## src/rtl/rb_serializer.sv

```systemverilog
// rtl/rb_serializer.sv - register-bank reader and 21-bit packet serializer
//
// Reads all 8 words of register bank RB1 and sends each word as one 21-bit
// serial packet, {addr[2:0], data[17:0]}, MSB first. Packets are spaced 22
// cycles apart: 21 cycles with sen=1, then 1 gap cycle. After the eighth
// packet the block parks in DONE with S1_done=1 until reset.
//
// Ports:
//   clk      in   clock, rising edge
//   rst      in   synchronous active-low reset
//   RB1_RW   out  register-bank read/write select, tied to 1 (read)
//   RB1_A    out  [2:0]  register-bank word address
//   RB1_Q    in   [17:0] register-bank read data, valid one cycle after RB1_A
//   sen      out  serial enable, 1 for every packet bit
//   sd       out  serial data, forced to 0 whenever sen=0
//   S1_done  out  high once all 8 packets are sent
//
// Build option:
//   S1_REVERSE_ORDER_EN  when defined, words are sent 7,6,...,0;
//                        otherwise 0,1,...,7. Timing is the same in both.

module rb_serializer (
    input  logic        clk,
    input  logic        rst,
    output logic        RB1_RW,
    output logic [2:0]  RB1_A,
    input  logic [17:0] RB1_Q,
    output logic        sen,
    output logic        sd,
    output logic        S1_done
);

`ifdef S1_REVERSE_ORDER_EN
    localparam logic [2:0] START_ADDR = 3'd7;
    localparam logic       ADDR_DOWN  = 1'b1;
`else
    localparam logic [2:0] START_ADDR = 3'd0;
    localparam logic       ADDR_DOWN  = 1'b0;
`endif

    localparam logic [4:0] LAST_BIT  = 5'd20;
    localparam logic [4:0] PREF_BIT  = 5'd1;   // second SEND cycle: RB1_Q holds the next word
    localparam logic [3:0] NUM_PKTS  = 4'd8;
    localparam logic [3:0] LAST_PKT  = 4'd7;

    typedef enum logic [2:0] {
        PREP_A,
        PREP_Q,
        SEND,
        GAP,
        DONE
    } state_t;

    state_t      state_q,   state_d;
    logic [4:0]  bit_cnt_q, bit_cnt_d;
    logic [3:0]  pkt_cnt_q, pkt_cnt_d;
    logic [2:0]  addr_q,    addr_d;
    logic [20:0] shift_q,   shift_d;
    logic [17:0] pref_q,    pref_d;

    function automatic logic [2:0] step_addr(input logic [2:0] a);
        return ADDR_DOWN ? (a - 3'd1) : (a + 3'd1);
    endfunction

    always_ff @(posedge clk) begin
        if (!rst) begin
            state_q   <= PREP_A;
            bit_cnt_q <= '0;
            pkt_cnt_q <= '0;
            addr_q    <= START_ADDR;
            shift_q   <= '0;
            pref_q    <= '0;
        end else begin
            state_q   <= state_d;
            bit_cnt_q <= bit_cnt_d;
            pkt_cnt_q <= pkt_cnt_d;
            addr_q    <= addr_d;
            shift_q   <= shift_d;
            pref_q    <= pref_d;
        end
    end

    // addr_q is always the address on RB1_A. Once a packet is loaded into
    // the shifter, addr_q moves on to the following word so its data can be
    // prefetched while the current packet is still shifting out.
    always_comb begin
        state_d   = state_q;
        bit_cnt_d = bit_cnt_q;
        pkt_cnt_d = pkt_cnt_q;
        addr_d    = addr_q;
        shift_d   = shift_q;
        pref_d    = pref_q;

        unique case (state_q)
            PREP_A: begin
                state_d = PREP_Q;
            end

            PREP_Q: begin
                shift_d   = {addr_q, RB1_Q};
                addr_d    = step_addr(addr_q);
                bit_cnt_d = '0;
                state_d   = SEND;
            end

            SEND: begin
                shift_d = {shift_q[19:0], 1'b0};
                if (bit_cnt_q == PREF_BIT) begin
                    pref_d = RB1_Q;
                end
                if (bit_cnt_q == LAST_BIT) begin
                    bit_cnt_d = '0;
                    if (pkt_cnt_q < NUM_PKTS) begin
                        pkt_cnt_d = pkt_cnt_q + 4'd1;
                    end
                    state_d = GAP;
                end else begin
                    bit_cnt_d = bit_cnt_q + 5'd1;
                end
            end

            GAP: begin
                if (pkt_cnt_q < NUM_PKTS) begin
                    shift_d = {addr_q, pref_q};
                    // The last packet's address stays on RB1_A into DONE.
                    if (pkt_cnt_q < LAST_PKT) begin
                        addr_d = step_addr(addr_q);
                    end
                    state_d = SEND;
                end else begin
                    shift_d = '0;
                    state_d = DONE;
                end
            end

            DONE: begin
                state_d = DONE;
            end

            default: begin
                state_d = PREP_A;
            end
        endcase
    end

    assign RB1_RW  = 1'b1;
    assign RB1_A   = addr_q;
    assign sen     = (state_q == SEND);
    assign sd      = sen & shift_q[20];
    assign S1_done = (state_q == DONE);

endmodule

```

## config.mk

```make
export PLATFORM = asap7
export DESIGN_NAME = rb_serializer
export DESIGN_NICKNAME = d
export VERILOG_FILES = /design/src/rtl/rb_serializer.sv
export SDC_FILE = /design/constraint.sdc
export NUM_CORES = 1
export LEC_CHECK = 0
export BUFFER_PORTS_ARGS = -buffer_cell BUFx2_ASAP7_75t_R
export CORE_ASPECT_RATIO = 1.1
export CORE_MARGIN = 1.5
export CORE_UTILIZATION = 40
export CORNER = TC
export DETAILED_ROUTE_END_ITERATION = 16
export PLACE_DENSITY = 0.69
export SYNTH_ARGS = -nofsm -noshare
export SYNTH_HDL_FRONTEND = slang
export SYNTH_SLANG_ARGS = --single-unit
```

## constraint.sdc

```tcl
# times in ps, capacitances in fF
create_clock -name clk -period 256 [get_ports clk]
set_input_delay 25.6 -clock clk [delete_from_list [all_inputs] [get_ports clk]]
set_output_delay 25.6 -clock clk [all_outputs]
set_load 5 [all_outputs]
```

## asap7_excerpts/config.mk

```make
# Excerpt of asap7/config.mk
# A value set with ?= is a default, which the design's own settings replace.
export DONT_USE_CELLS          = *x1p*_ASAP7* *xp*_ASAP7*
export DONT_USE_CELLS          += SDF* ICG*
export IO_PLACER_H             ?= M4
export IO_PLACER_V             ?= M5
export MIN_ROUTING_LAYER       ?= M2
export MIN_CLK_ROUTING_LAYER   ?= M4
export MAX_ROUTING_LAYER       ?= M7
```

## asap7_excerpts/tech.lef

```lef
# Excerpt of asap7/lef/asap7_tech_1x_201209.lef
LAYER M1
  TYPE ROUTING ;
  DIRECTION VERTICAL ;
  PITCH 0.036 ;
  WIDTH 0.018 ;
END M1
LAYER M2
  TYPE ROUTING ;
  DIRECTION HORIZONTAL ;
  WIDTH 0.018 ;
  PITCH 0.045 0.036 ;
END M2
LAYER M3
  TYPE ROUTING ;
  DIRECTION VERTICAL ;
  PITCH 0.036 ;
  WIDTH 0.018 ;
END M3
LAYER M4
  TYPE ROUTING ;
  DIRECTION HORIZONTAL ;
  PITCH 0.048 ;
  WIDTH 0.024 ;
END M4
LAYER M5
  TYPE ROUTING ;
  DIRECTION VERTICAL ;
  PITCH 0.048 ;
  WIDTH 0.024 ;
END M5
LAYER M6
  TYPE ROUTING ;
  DIRECTION HORIZONTAL ;
  PITCH 0.064 ;
  WIDTH 0.032 ;
END M6
LAYER M7
  TYPE ROUTING ;
  DIRECTION VERTICAL ;
  PITCH 0.064 ;
  WIDTH 0.032 ;
  TYPE ROUTING ;
  DIRECTION VERTICAL ;
END M7
# Excerpt of asap7/lef/asap7sc7p5t_28_R_1x_220121a.lef
SITE asap7sc7p5t
  CLASS CORE ;
  SIZE 0.054 BY 0.270 ;
END asap7sc7p5t
```

## asap7_excerpts/setRC.tcl

```tcl
# Excerpt of asap7/setRC.tcl
# Resistance in kohm and capacitance in fF, per um of wire. Final timing uses extracted values instead.
set_layer_rc -layer M2 -resistance 4.62311E-02 -capacitance 1.84542E-01
set_layer_rc -layer M3 -resistance 3.63251E-02 -capacitance 1.53955E-01
set_layer_rc -layer M4 -resistance 2.03083E-02 -capacitance 1.89434E-01
set_layer_rc -layer M5 -resistance 1.93005E-02 -capacitance 1.71593E-01
set_layer_rc -layer M6 -resistance 1.18619E-02 -capacitance 1.76146E-01
set_layer_rc -layer M7 -resistance 1.25311E-02 -capacitance 1.47030E-01
set_wire_rc -signal -resistance 3.23151E-02 -capacitance 1.73323E-01
set_wire_rc -clock -resistance 5.13971E-02 -capacitance 1.44549E-01
```

## asap7_excerpts/cells.lib

```liberty
/* Excerpt of the cell library that the flow read, with its values unchanged. It holds, for a
   selection of cell families, the type with the most total area after synthesis of the first run.
   Some cells of the worst setup path after layout of the first run are included. Delay tables are
   given for some arcs of that path. The other tables are samples, cut to their first index points.
   Units and nominal conditions, the same in each file, are given once. Everything else is left out.
   */
/* asap7/lib/NLDM/asap7sc7p5t_AO_RVT_TT_nldm_211120.lib.gz */
library (asap7sc7p5t_AO_RVT_TT_nldm_211120) {
  delay_model : table_lookup;
  capacitive_load_unit (1,ff);
  leakage_power_unit : "1pW";
  time_unit : "1ps";
  voltage_unit : "1V";
  nom_temperature : 25;
  nom_voltage : 0.7;
  operating_conditions (PVT_0P7V_25C) {
    process : 1;
    temperature : 25;
    voltage : 0.7;
  }
  cell (AO21x1_ASAP7_75t_R) {
    area : 0.08748;
    leakage_power () {
      value : 121.333;
    }
    pin (Y) {
      direction : output;
      function : "(A1 * A2) + (B)";
    }
    pin (A1) {
      direction : input;
      capacitance : 0.556025;
    }
    pin (A2) {
      direction : input;
      capacitance : 0.57002;
    }
    pin (B) {
      direction : input;
      capacitance : 0.570737;
    }
  }
}
/* asap7/lib/NLDM/asap7sc7p5t_INVBUF_RVT_TT_nldm_220122.lib.gz */
library (asap7sc7p5t_INVBUF_RVT_TT_nldm_211120) {
  lu_table_template (delay_template_7x7_x1) {
    variable_1 : input_net_transition;
    variable_2 : total_output_net_capacitance;
  }
  cell (BUFx3_ASAP7_75t_R) {
    area : 0.08748;
    pin (Y) {
      direction : output;
      function : "A";
      timing () {
        related_pin : "A";
        timing_sense : positive_unate;
        timing_type : combinational;
        cell_rise (delay_template_7x7_x1) {
          index_1 ("5, 10, 20, 40, 80, 160, 320");
          index_2 ("1.44, 2.88, 5.76, 11.52, 23.04, 46.08, 92.16");
          values ( \
            "15.3359, 17.743, 21.9643, 29.8402, 45.2127, 75.7325, 136.685", \
            "17.108, 19.5031, 23.7218, 31.6066, 46.9681, 77.5072, 138.462", \
            "20.3993, 22.7706, 26.961, 34.7612, 50.1283, 80.6707, 141.619", \
            "25.6271, 28.069, 32.3295, 40.228, 55.5787, 85.9752, 146.954", \
            "32.6833, 35.2581, 39.5581, 47.4627, 62.842, 93.3083, 154.336", \
            "41.9449, 44.8229, 49.3642, 57.2867, 72.6131, 103.187, 164.469", \
            "53.6869, 56.99, 62.0785, 70.2437, 85.4655, 115.86, 176.886" \
          );
        }
      }
    }
    pin (A) {
      direction : input;
      capacitance : 0.62959;
    }
  }
}
/* asap7/lib/NLDM/asap7sc7p5t_OA_RVT_TT_nldm_211120.lib.gz */
library (asap7sc7p5t_OA_RVT_TT_nldm_211120) {
  cell (OA211x2_ASAP7_75t_R) {
    area : 0.11664;
    leakage_power () {
      value : 158.446;
    }
    pin (Y) {
      direction : output;
      function : "(A1 * B * C) + (A2 * B * C)";
    }
    pin (A1) {
      direction : input;
      capacitance : 0.488092;
    }
    pin (A2) {
      direction : input;
      capacitance : 0.516908;
    }
    pin (B) {
      direction : input;
      capacitance : 0.393812;
    }
    pin (C) {
      direction : input;
      capacitance : 0.404454;
    }
  }
}
/* asap7/lib/NLDM/asap7sc7p5t_SEQ_RVT_TT_nldm_220123.lib */
library (asap7sc7p5t_SEQ_RVT_TT_nldm_220123) {
  power_lut_template (passive_power_template_7x1) {
    variable_1 : input_transition_time;
  }
  cell (DFFHQNx1_ASAP7_75t_R) {
    area : 0.2916;
    leakage_power () {
      value : 229.737;
    }
    pin (QN) {
      direction : output;
      function : "IQN";
    }
    pin (CLK) {
      direction : input;
      capacitance : 0.474736;
      internal_power () {
        when : "(!D * !QN)";
        fall_power (passive_power_template_7x1) {
          index_1 ("5, 10");
          values ( \
            "0.573837, 0.570405" \
          );
        }
      }
    }
    pin (D) {
      direction : input;
      capacitance : 0.558822;
    }
    ff (IQN,IQNN) {
      clocked_on : "CLK";
      next_state : "!D";
    }
  }
}
/* asap7/lib/NLDM/asap7sc7p5t_SIMPLE_RVT_TT_nldm_211120.lib.gz */
library (asap7sc7p5t_SIMPLE_RVT_TT_nldm_211120) {
  lu_table_template (delay_template_7x7_x1) {
    variable_1 : input_net_transition;
    variable_2 : total_output_net_capacitance;
  }
  cell (OR3x2_ASAP7_75t_R) {
    area : 0.10206;
    pin (Y) {
      direction : output;
      function : "(A) + (B) + (C)";
      timing () {
        related_pin : "A";
        timing_sense : positive_unate;
        timing_type : combinational;
        cell_fall (delay_template_7x7_x1) {
          index_1 ("5, 10, 20, 40, 80, 160, 320");
          index_2 ("1.44, 2.88, 5.76, 11.52, 23.04, 46.08, 92.16");
          values ( \
            "32.7039, 36.8597, 43.4766, 54.4898, 74.2525, 112.086, 187.126", \
            "33.7631, 37.9103, 44.5326, 55.5677, 75.3461, 113.181, 188.191", \
            "36.3587, 40.5017, 47.1283, 58.1856, 77.9579, 115.821, 190.845", \
            "42.4764, 46.6006, 53.2146, 64.2504, 84.0302, 121.874, 196.896", \
            "52.5045, 56.7362, 63.5344, 74.794, 94.5942, 132.389, 207.349", \
            "66.9713, 71.4375, 78.422, 89.8172, 109.93, 147.933, 222.669", \
            "87.2224, 92.1889, 99.6189, 111.441, 131.646, 169.746, 245.161" \
          );
        }
      }
    }
    pin (A) {
      direction : input;
      capacitance : 0.59146;
    }
    pin (B) {
      direction : input;
      capacitance : 0.551112;
    }
    pin (C) {
      direction : input;
      capacitance : 0.58047;
    }
  }
}
```

After elaboration in Yosys (flattened, before gate mapping):

Cells that the tools add are included.

* register bits: 54
* input port bits: 20
* output and inout port bits: 7
* logic and storage cells: 38

* multiplexer cells: 10
* add/subtract/negate cells: 3
* order comparisons: 2
* bitwise gates (word level): 1
* reduce and logical (&&, ||, !) cells: 7
* equal/unequal tests: 9

Operators with widths (number)
* case mux 21 bit (3 select lines): 1
* 2-to-1 mux 21 bit: 1
* case mux 3 bit (5 select lines): 1
* 2-to-1 mux 3 bit: 4
* case mux 5 bit (2 select lines): 1
* equality test 3 x 2 -> 1 bit (second input constant): 2
* case mux 3 bit (2 select lines): 1
* AND reduction 3 bit: 2
* adder 5 x 1 -> 5 bit (second input constant): 1
* equality test 5 x 1 -> 1 bit (second input constant): 1
* equality test 5 bit (second input constant): 1
* 2-to-1 mux 5 bit: 1
* adder 4 x 1 -> 4 bit (second input constant): 1
* less-than comparator 4 x 3 -> 1 bit (second input constant): 1
* less-than comparator 4 bit (second input constant): 1
* inequality test 2 bit (second input constant): 2
* nonzero test 2 bit: 2
* adder 3 x 1 -> 3 bit (second input constant): 1
* equality test 3 x 1 -> 1 bit (second input constant): 1
* equality test 3 bit (second input constant): 1
* zero test 3 bit: 1
* nonzero test 3 bit: 1
* inequality test 2 x 1 -> 1 bit (second input constant): 1
* AND reduction 2 bit: 1
* AND 1 bit: 1

Depth between registers and ports, before layout:

Gate-level depths: netlist of the first run.

* depth in word-level cells: 4
* mapped depth: 6
* gate-level depth less buffers: 5

Least setup slack after synthesis of the first run:

OpenSTA, ideal clock, no wires.

* path kind: register -> register
* start point: reg state_q[1]
* end point: reg state_q[2]
* required time: 236.5 ps
* arrival: 222.1 ps
* setup slack: 14.4 ps
* stages on the path, launching flop included: 5
* library setup time: 19.5 ps
* cells stage by stage: DFFHQNx1 BUFx3 BUFx2 AND3x1 OA21x2

* longest elaborated chain between the ends: 2
* elaborated cells on any way between the ends: 7

Ends and longest elaborated chain
* start: declaration: line 54 `state_t state_q, state_d;`
* start signal: assignment: line 74 `state_q <= state_d;`
* equality test 3 bit
* via S1_done: line 30 `output logic S1_done`
* case mux 3 bit (5 select lines): line 94 `unique case (state_q)`

The timed path passes the listed nets, and every way through them passes these cells.
A chain may end at the register's enable or synchronous reset.

Final worst setup path of the first run:

* start point: reg state_q[0]
* end point: out sd

* longest elaborated chain between the ends: 2

Ends and longest elaborated chain
* equality test 3 x 2 -> 1 bit: line 148 `assign sen = (state_q == SEND);`
* AND 1 bit: line 149 `assign sd = sen & shift_q[20];`
* end: declaration: line 29 `output logic sd,`

Every way passes these cells.

The excerpt's cells in the synthesized netlist of the first run:

Cells by type
* DFFHQNx1: number 54, total area 15.746 um2
* AO21x1: number 63, total area 5.511 um2
* OA211x2: number 35, total area 4.082 um2
* BUFx3: number 5, total area 0.437 um2
* types not in the excerpt (27): number 175, total area 14.901 um2
* all cells: number 332, total area 40.678 um2

Worst setup path after layout of the first run, arc by arc:

With extracted wires. A load is pins plus wire; the timer also models wire resistance, so a delay can differ from the table's value at that load.

* path kind: register -> output
* launch clock arrival: 61.2 ps

Arcs
* DFFHQNx1: timing arc CLK -> QN, edge in and out rise -> rise, wire delay to the input 0.0 ps, slew at the input 53.7 ps, fanout 4, load 3.97 fF, cell delay 77.5 ps, output arrival 138.7 ps
* INVx2: timing arc A -> Y, edge in and out rise -> fall, wire delay to the input 0.3 ps, slew at the input 47.4 ps, fanout 2, load 1.66 fF, cell delay 14.0 ps, output arrival 153.0 ps
* OR3x2: timing arc A -> Y, edge in and out fall -> fall, wire delay to the input 0.1 ps, slew at the input 15.9 ps, fanout 4, load 4.24 fF, cell delay 42.4 ps, output arrival 195.5 ps
* NOR2x1: timing arc B -> Y, edge in and out fall -> rise, wire delay to the input 0.2 ps, slew at the input 25.1 ps, fanout 1, load 1.22 fF, cell delay 15.8 ps, output arrival 211.5 ps
* BUFx3: timing arc A -> Y, edge in and out rise -> rise, wire delay to the input 0.2 ps, slew at the input 19.0 ps, fanout 1, load 5.17 fF, cell delay 25.5 ps, output arrival 237.2 ps

* arrival: 237.8 ps
* required time: 230.4 ps
* setup slack: -7.4 ps

==> run metrics, run 1 <==
leakage 45.1 nW; asr flop ratio synth 0%; final worst slack -7.38 ps; top_reg_cell synth DFFHQNx1; DP Wirelength 518 um; remaining global-route overflow 0; GRT Resource Usage Total 5.71%; CTS Sinks 54; utilization after layout 49.1%; Hold Path Origin RB1_Q[4]; cell count after synthesis 332; Worst Hold Path EP pref_q[4]; routed vias 3110; PortBufs 25; status finished with violations; area added between synthesis and finish 18.5%; Die Height 13.6 um; 1st-iter DRT viols 87; Worst R2R Path Depth 7; Clock transition at path regs 54 ps; CTS Buf Count 5; diode count 0; Clock Skew 8.27 ps; peak supply drop 0.00447 V; pin count of the biggest net entering global routing 37; fin crit share 103%; FF+latch count, synth 54; Max Fclk 3800 MHz; worst path bufs/invs 2; Synthesis Warnings 1; register-to-register path setup slack 5 ps; Critical Path, Cell by Cell INVx2 -> OR3x2 -> NOR2x1 -> BUFx3; row count 38; IO Pins 27; share of layout cells above drive strength 1 41.6%; Mapped Nets 352; kind of critical path flip-flop to output port; post-detailed-route via-to-cell ratio 6.65; Critical Path Max Stage Delay 78 ps; PD cells 16100 nW/um2; Mapped Avg Cell Area 0.123 um2; router iterations before antenna repair 2; final hold vios 0; Final setup viols 2; worst flop-to-flop path endpoint shift_q[2]; dpl cells 423; CP Data Arrival Time 238 ps; latest clock arrival within the worst-skew pair 62 ps; pre-CTS worst setup slack 12.9 ps; H-tree depth 2; minimum clock period 263 ps; wire per inst 1.75 um; Least-Margin Pin Slew 77.4 ps; DRC viols 0; CP max FO 4; clk buf depth 2; vias in the first global route 3021; M4 wire len 66 um; critical path required time 230 ps; clock root buffer BUFx2; worst hold slack 6.58 ps; RD Place Congestion 0.498; initial core utilization 41.5%; RSZ-0062 raised after global routing true; die width 12.6 um; Seq/Total Area, Yosys 38.7%; Reg2Reg Launch Point state_q[0]; maxcap violations 0; WL M2 324 um; M3 wire length 410 um; CP startpoint kind flip-flop; mapped cell area 40.7 um2; power after layout 0.000774 W; Final nets 411; CP max-delay cell DFFHQNx1; global-route wire length before repair 1340 um; post-synth cell types 31; final WL 820 um; Slew Viols, Final 0; WHS Path Cells 3; core area 98.1 um2; Final Non-Filler Cells 468; Setup crit end kind output port; hold crit path type input pin to flip-flop; crit-path leading delay family flip-flops; Final ANT Viol Nets 0; die area 171 um2; violated checks setup timing; TritonCTS clock tree done; Rel. slew slack 75.8%
[area by class of cell]
cell class	instances	area, um2
inverter	48	2.23
timing repair buffer	77	6.71
clock inverter	2	0.146
fill	507	49.9
sequential	54	15.7
tie	1	0.0437
multi-input combinational	204	20.6
clock buffer	6	0.481
tap	76	2.22
[how the worst max path moves through the flow]
stage,endpoint,slack [ps],depth (start not counted),from
detailed placement,bit_cnt_q[1],13,5,state_q[1]
CTS,sd,-5,4,state_q[0]
floorplan,state_q[2],14,4,state_q[1]
finish,sd,-7,4,state_q[0]
global route,sd,-16,4,state_q[0]
global placement,bit_cnt_q[1],16,5,state_q[1]
[synthesized netlist by cell type (4+ instances only)]
| cell | n | share of area [%] |
|---|---|---|
| OR3x1 | 5 | 1.1 |
| INVx1 | 44 | 4.7 |
| BUFx2 | 17 | 3.0 |
| AND3x1 | 9 | 1.9 |
| AND2x2 | 4 | 0.86 |
| BUFx3 | 5 | 1.1 |
| NOR2x1 | 6 | 1.3 |
| AND4x1 | 5 | 1.3 |
| NAND2x1 | 24 | 5.2 |
| OA211x2 | 35 | 10 |
| DFFHQNx1 | 54 | 39 |
| OA21x2 | 24 | 6.0 |
| AO21x1 | 63 | 14 |
| AND5x1 | 4 | 1.1 |
[power breakdown]
group / switching, W / total, W / internal [W] / leakage (nW)
combinational: 0.000151 / 0.000323 / 0.000172 / 32.5
clock: 0.0000824 / 0.000113 / 0.0000306 / 0.631
sequential: 0.0000268 / 0.000339 / 0.000312 / 12.0
total: 0.000260 / 0.000774 / 0.000514 / 45.1
[cells by family (layout without fill, tap and decap cells)]
logic type,after synthesis,after routing,synth area share [%]
AO/OA/AOI/OAI,135,135,34.3
XOR/XNOR,3,3,1.18
buffers and inverters,75,133,11.1
AND/OR/NAND/NOR,64,66,14.5
flip-flops,54,54,38.7
other,1,1,0.108
[what timing repair did]
item,4_1_cts,5_1_grt
hold buffers,19,0
hold endpoints to repair,21,0
gates cloned,1,5
gates resized for setup,11,13
setup buffers,7,6
endpoints found under the setup margin,3,36
pin swaps,4,2
[routing by layer]
metal	up-vias	global-route usage, %	part of all wire (%)
M4	21	1.53	8.0
M6	0	0	0
M7	-	0	0
M3	159	12.0	50
M2	1666	12.8	40
M1	1264	-	-
M5	0	1.30	2.3
[worst min-delay path: stages]
cell	delay, ps
BUFx2	15
BUFx2	18
OA211x2	30
[metrics by stage]
stage          TNS (ps)  cell area (um2)
2_1_floorplan         0             40.7
3_3_place_gp          0             44.1
3_5_place_dp          0             44.1
4_1_cts           -20.4             47.1
5_1_grt           -29.9             48.2
6_report          -11.8             48.2
[registers in the layout, indices dropped and copies added (netlist names)]
| register | cells |
|---|---|
| RB1_A | 3 |
| bit_cnt_q | 5 |
| pkt_cnt_q | 4 |
| pref_q | 18 |
| shift_q | 21 |
| state_q | 3 |
[layout by cell type, fill, tap and decap left out, types with 2 or more instances in the layout]
cell type,netlist,final
AOI211x1,2,2
AND2x2,4,4
NOR2x1,6,6
OR2x2,3,3
AO32x1,2,2
AND3x1,9,9
AND5x1,4,4
BUFx3,5,25
XNOR2x2,2,2
BUFx2,17,47
AND4x1,5,4
OA21x2,24,24
AOI21x1,3,3
BUFx6f,3,10
DFFHQNx1,54,54
NAND2x1,24,25
OAI21x1,2,2
OR3x1,5,4
INVx3,0,2
INVx2,3,4
AOI221x1,3,3
OR4x1,2,2
AO21x1,63,63
NAND2x2,1,2
INVx1,44,43
OA211x2,35,35
Power figures use the tool's default switching activity.
==> run 2: changes to the inputs <==
Settings changed: CORE_UTILIZATION 40 to 54, PLACE_DENSITY 0.69 to 0.85.
==> run 2 against run 1 <==
Net effect:
- the run now ends clean
- highest routed layer unchanged
- core utilization increased by 15 points
- clock skew decreased by 0.82 ps
- count of clock-buffer cells in the layout increased by 1
- largest cell class unchanged
- critical path depth increased by 2
- setup slack improved by 10 ps
- die area decreased by 20%
- clock power increased by 63%
==> run metrics, run 2 (synthesized netlist as in run 1, its figures left out) <==
fin crit share 98.9% (-4.0 points); latest clock arrival within the worst-skew pair 61 ps (about the same); clock root buffer BUFx2; CTS Buf Count 5 (unchanged); Hold Path Origin RB1_Q[13]; initial core utilization 55.3% (+14 points); pre-CTS worst setup slack 6.09 ps (-6.82 ps); CP startpoint kind flip-flop; pin count of the biggest net entering global routing 37 (unchanged); post-detailed-route via-to-cell ratio 6.95 (+4.6%); Rel. slew slack 74.3% (-1.5 points); area added between synthesis and finish 17.0%; 1st-iter DRT viols 128 (+47%); Layout fillers 389 (-23%); worst flop-to-flop path endpoint shift_q[8]; leakage 44.9 nW (-0.51%); minimum clock period 253 ps (-10.1 ps); registers with the most flip-flops shift_q: 21 flops, pref_q: 18 flops, bit_cnt_q: 5 flops; IO Pins 27 (unchanged); Max Fclk 3950 MHz (+4.0%); global-route wire length before repair 1260 um (-5.7%); RD Place Congestion 0.539 (+8.2%); RSZ-0062 raised after global routing true; GRT Resource Usage Total 6.82% (+1.1 points); CP max FO 12 (+8); register-to-register path setup slack 3 ps (-2 ps); Die Height 12.1 um (-11%); Least-Margin Pin Slew 82.1 ps (+4.76 ps); post-route setup TNS 0 ps (+11.8 ps); WHS Path Cells 3 (unchanged); PortBufs 25 (unchanged); kind of critical path flip-flop to flip-flop; row count 33 (-13%); Setup crit end kind flip-flop; Final Non-Filler Cells 449 (-4.1%); clk buf depth 2 (unchanged); commonest non-fill, non-tap cell in the layout AO21x1; final hold vios 0 (unchanged); Clock transition at path regs 53 ps (about the same); dpl cells 412 (-2.6%); peak supply drop 0.00586 V (+31%); Slew Viols, Final 0 (unchanged); final worst slack 2.76 ps (+10.1 ps); critical path required time 304 ps (+74 ps); PD cells 17300 nW/um2 (+7.4%); DRC viols 0 (unchanged); Final nets 402 (-2.2%); CP Data Arrival Time 302 ps (+64 ps); share of layout cells above drive strength 1 40.5% (-1.1 points); DP Wirelength 523 um (+0.95%); Clock Skew 7.45 ps (-0.821 ps); die area 136 um2 (-20%); wire per inst 1.72 um (-1.7%); Worst R2R Path Depth 6 (-1); maxcap violations 0 (unchanged); commonest non-fill, non-tap cells in the layout 63 x AO21x1, 53 x DFFHQNx1, 46 x BUFx2; status finished, final reports clean; Biggest register shift_q; H-tree depth 2 (unchanged); multi-input logic area 20.5 um2 (-0.49%); TritonCTS clock tree done; Reg2Reg Launch Point state_q[1]; routed vias 3120 (+0.32%); core area 73.6 um2 (-25%); CTS Sinks 54 (unchanged); final WL 773 um (-5.7%); diode count 0 (unchanged); die width 11.3 um (-11%); max reg flops 21 (unchanged); Final setup viols 0 (-2); Worst Hold Path EP pref_q[13]; Final ANT Viol Nets 0 (unchanged); remaining global-route overflow 0 (unchanged); router iterations before antenna repair 4 (+2); hold crit path type input pin to flip-flop; vias in the first global route 2909 (-3.7%); Sequential cell area 15.8 um2 (about the same)
run 2: cell types whose count changed in the layout (fill, tap and decap cells not counted):
cell	delta
BUFx3	-4
BUFx6f	-4
BUFx24	+2
AND4x1	+1
AND4x2	-1
BUFx2	-1
DFFHQNx1	-1
DFFHQNx2	+1
INVx3	-1
INVx4	+1
INVx6	-1
NAND2x1	-1
run 2: cell type report:
type | count | share of cell area, %
well taps | 66 | 4.05
flip-flops and latches | 54 | 33.1
clock inverters | 1 | 0.153
inverters | 48 | 4.63
multi-input cells | 203 | 43.1
repair buffers | 69 | 12.2
tie cells | 1 | 0.0919
clock buffers | 7 | 2.60
run 2: timing repair:
| action | in CTS | in global routing |
|---|---|---|
| gates cloned | 0 | 1 |
| hold endpoints to repair | 21 | 0 |
| hold buffers | 19 | 0 |
| gates resized for setup | 8 | 4 |
| pin swaps | 1 | 1 |
| setup endpoints to repair | 3 | 21 |
| setup buffers | 4 | 5 |
run 2: through the flow:
stage / total power [W] / utilization, % / hold WS [ps] / cell area [um2]
after detailed placement: 0.000626 / 59.4 / 59.3 / 43.7
final: 0.000821 / 64.6 / 6.66 / 47.6
after global routing: 0.000843 / 64.6 / 2.82 / 47.6
after global placement: 0.000622 / 59.4 / 58.8 / 43.7
after floorplan: 0.000594 / - / 45.0 / 40.7
after CTS: 0.000811 / 63.7 / 6.73 / 46.9
run 2: how the worst max path moves through the flow:
| stage | startpoint | end | slack (ps) | depth (start not counted) |
|---|---|---|---|---|
| floorplan | state_q[1] | state_q[2] | 14 | 4 |
| global placement | state_q[1] | pref_q[3] | 11 | 5 |
| detailed placement | state_q[1] | pref_q[5] | 6 | 5 |
| CTS | state_q[1] | pref_q[5] | 0.03 | 6 |
| global route | state_q[2] | sd | -5 | 4 |
| finish | state_q[1] | shift_q[8] | 3 | 6 |
run 2: worst max-delay path: stages, from the launching register on:
cell and delay, ps:
DFFHQNx2 79, BUFx3 32, INVx4 15, AND4x1 39
BUFx6f 26, AO21x1 22, OA211x2 25
run 2: power breakdown:
group	total (W)	internal (W)	switching, W	leakage (nW)
clock network	0.000184	0.0000991	0.0000850	1.85
logic	0.000297	0.000154	0.000143	31.0
registers	0.000340	0.000312	0.0000272	12.1
run 2: routing by layer:
metal  wire length [um]  global-route usage (%)
M7                    0                       0
M6                    0                       0
M5                   20                    1.55
M4                   78                    1.88
M3                  397                    14.2
M2                  277                    15.3
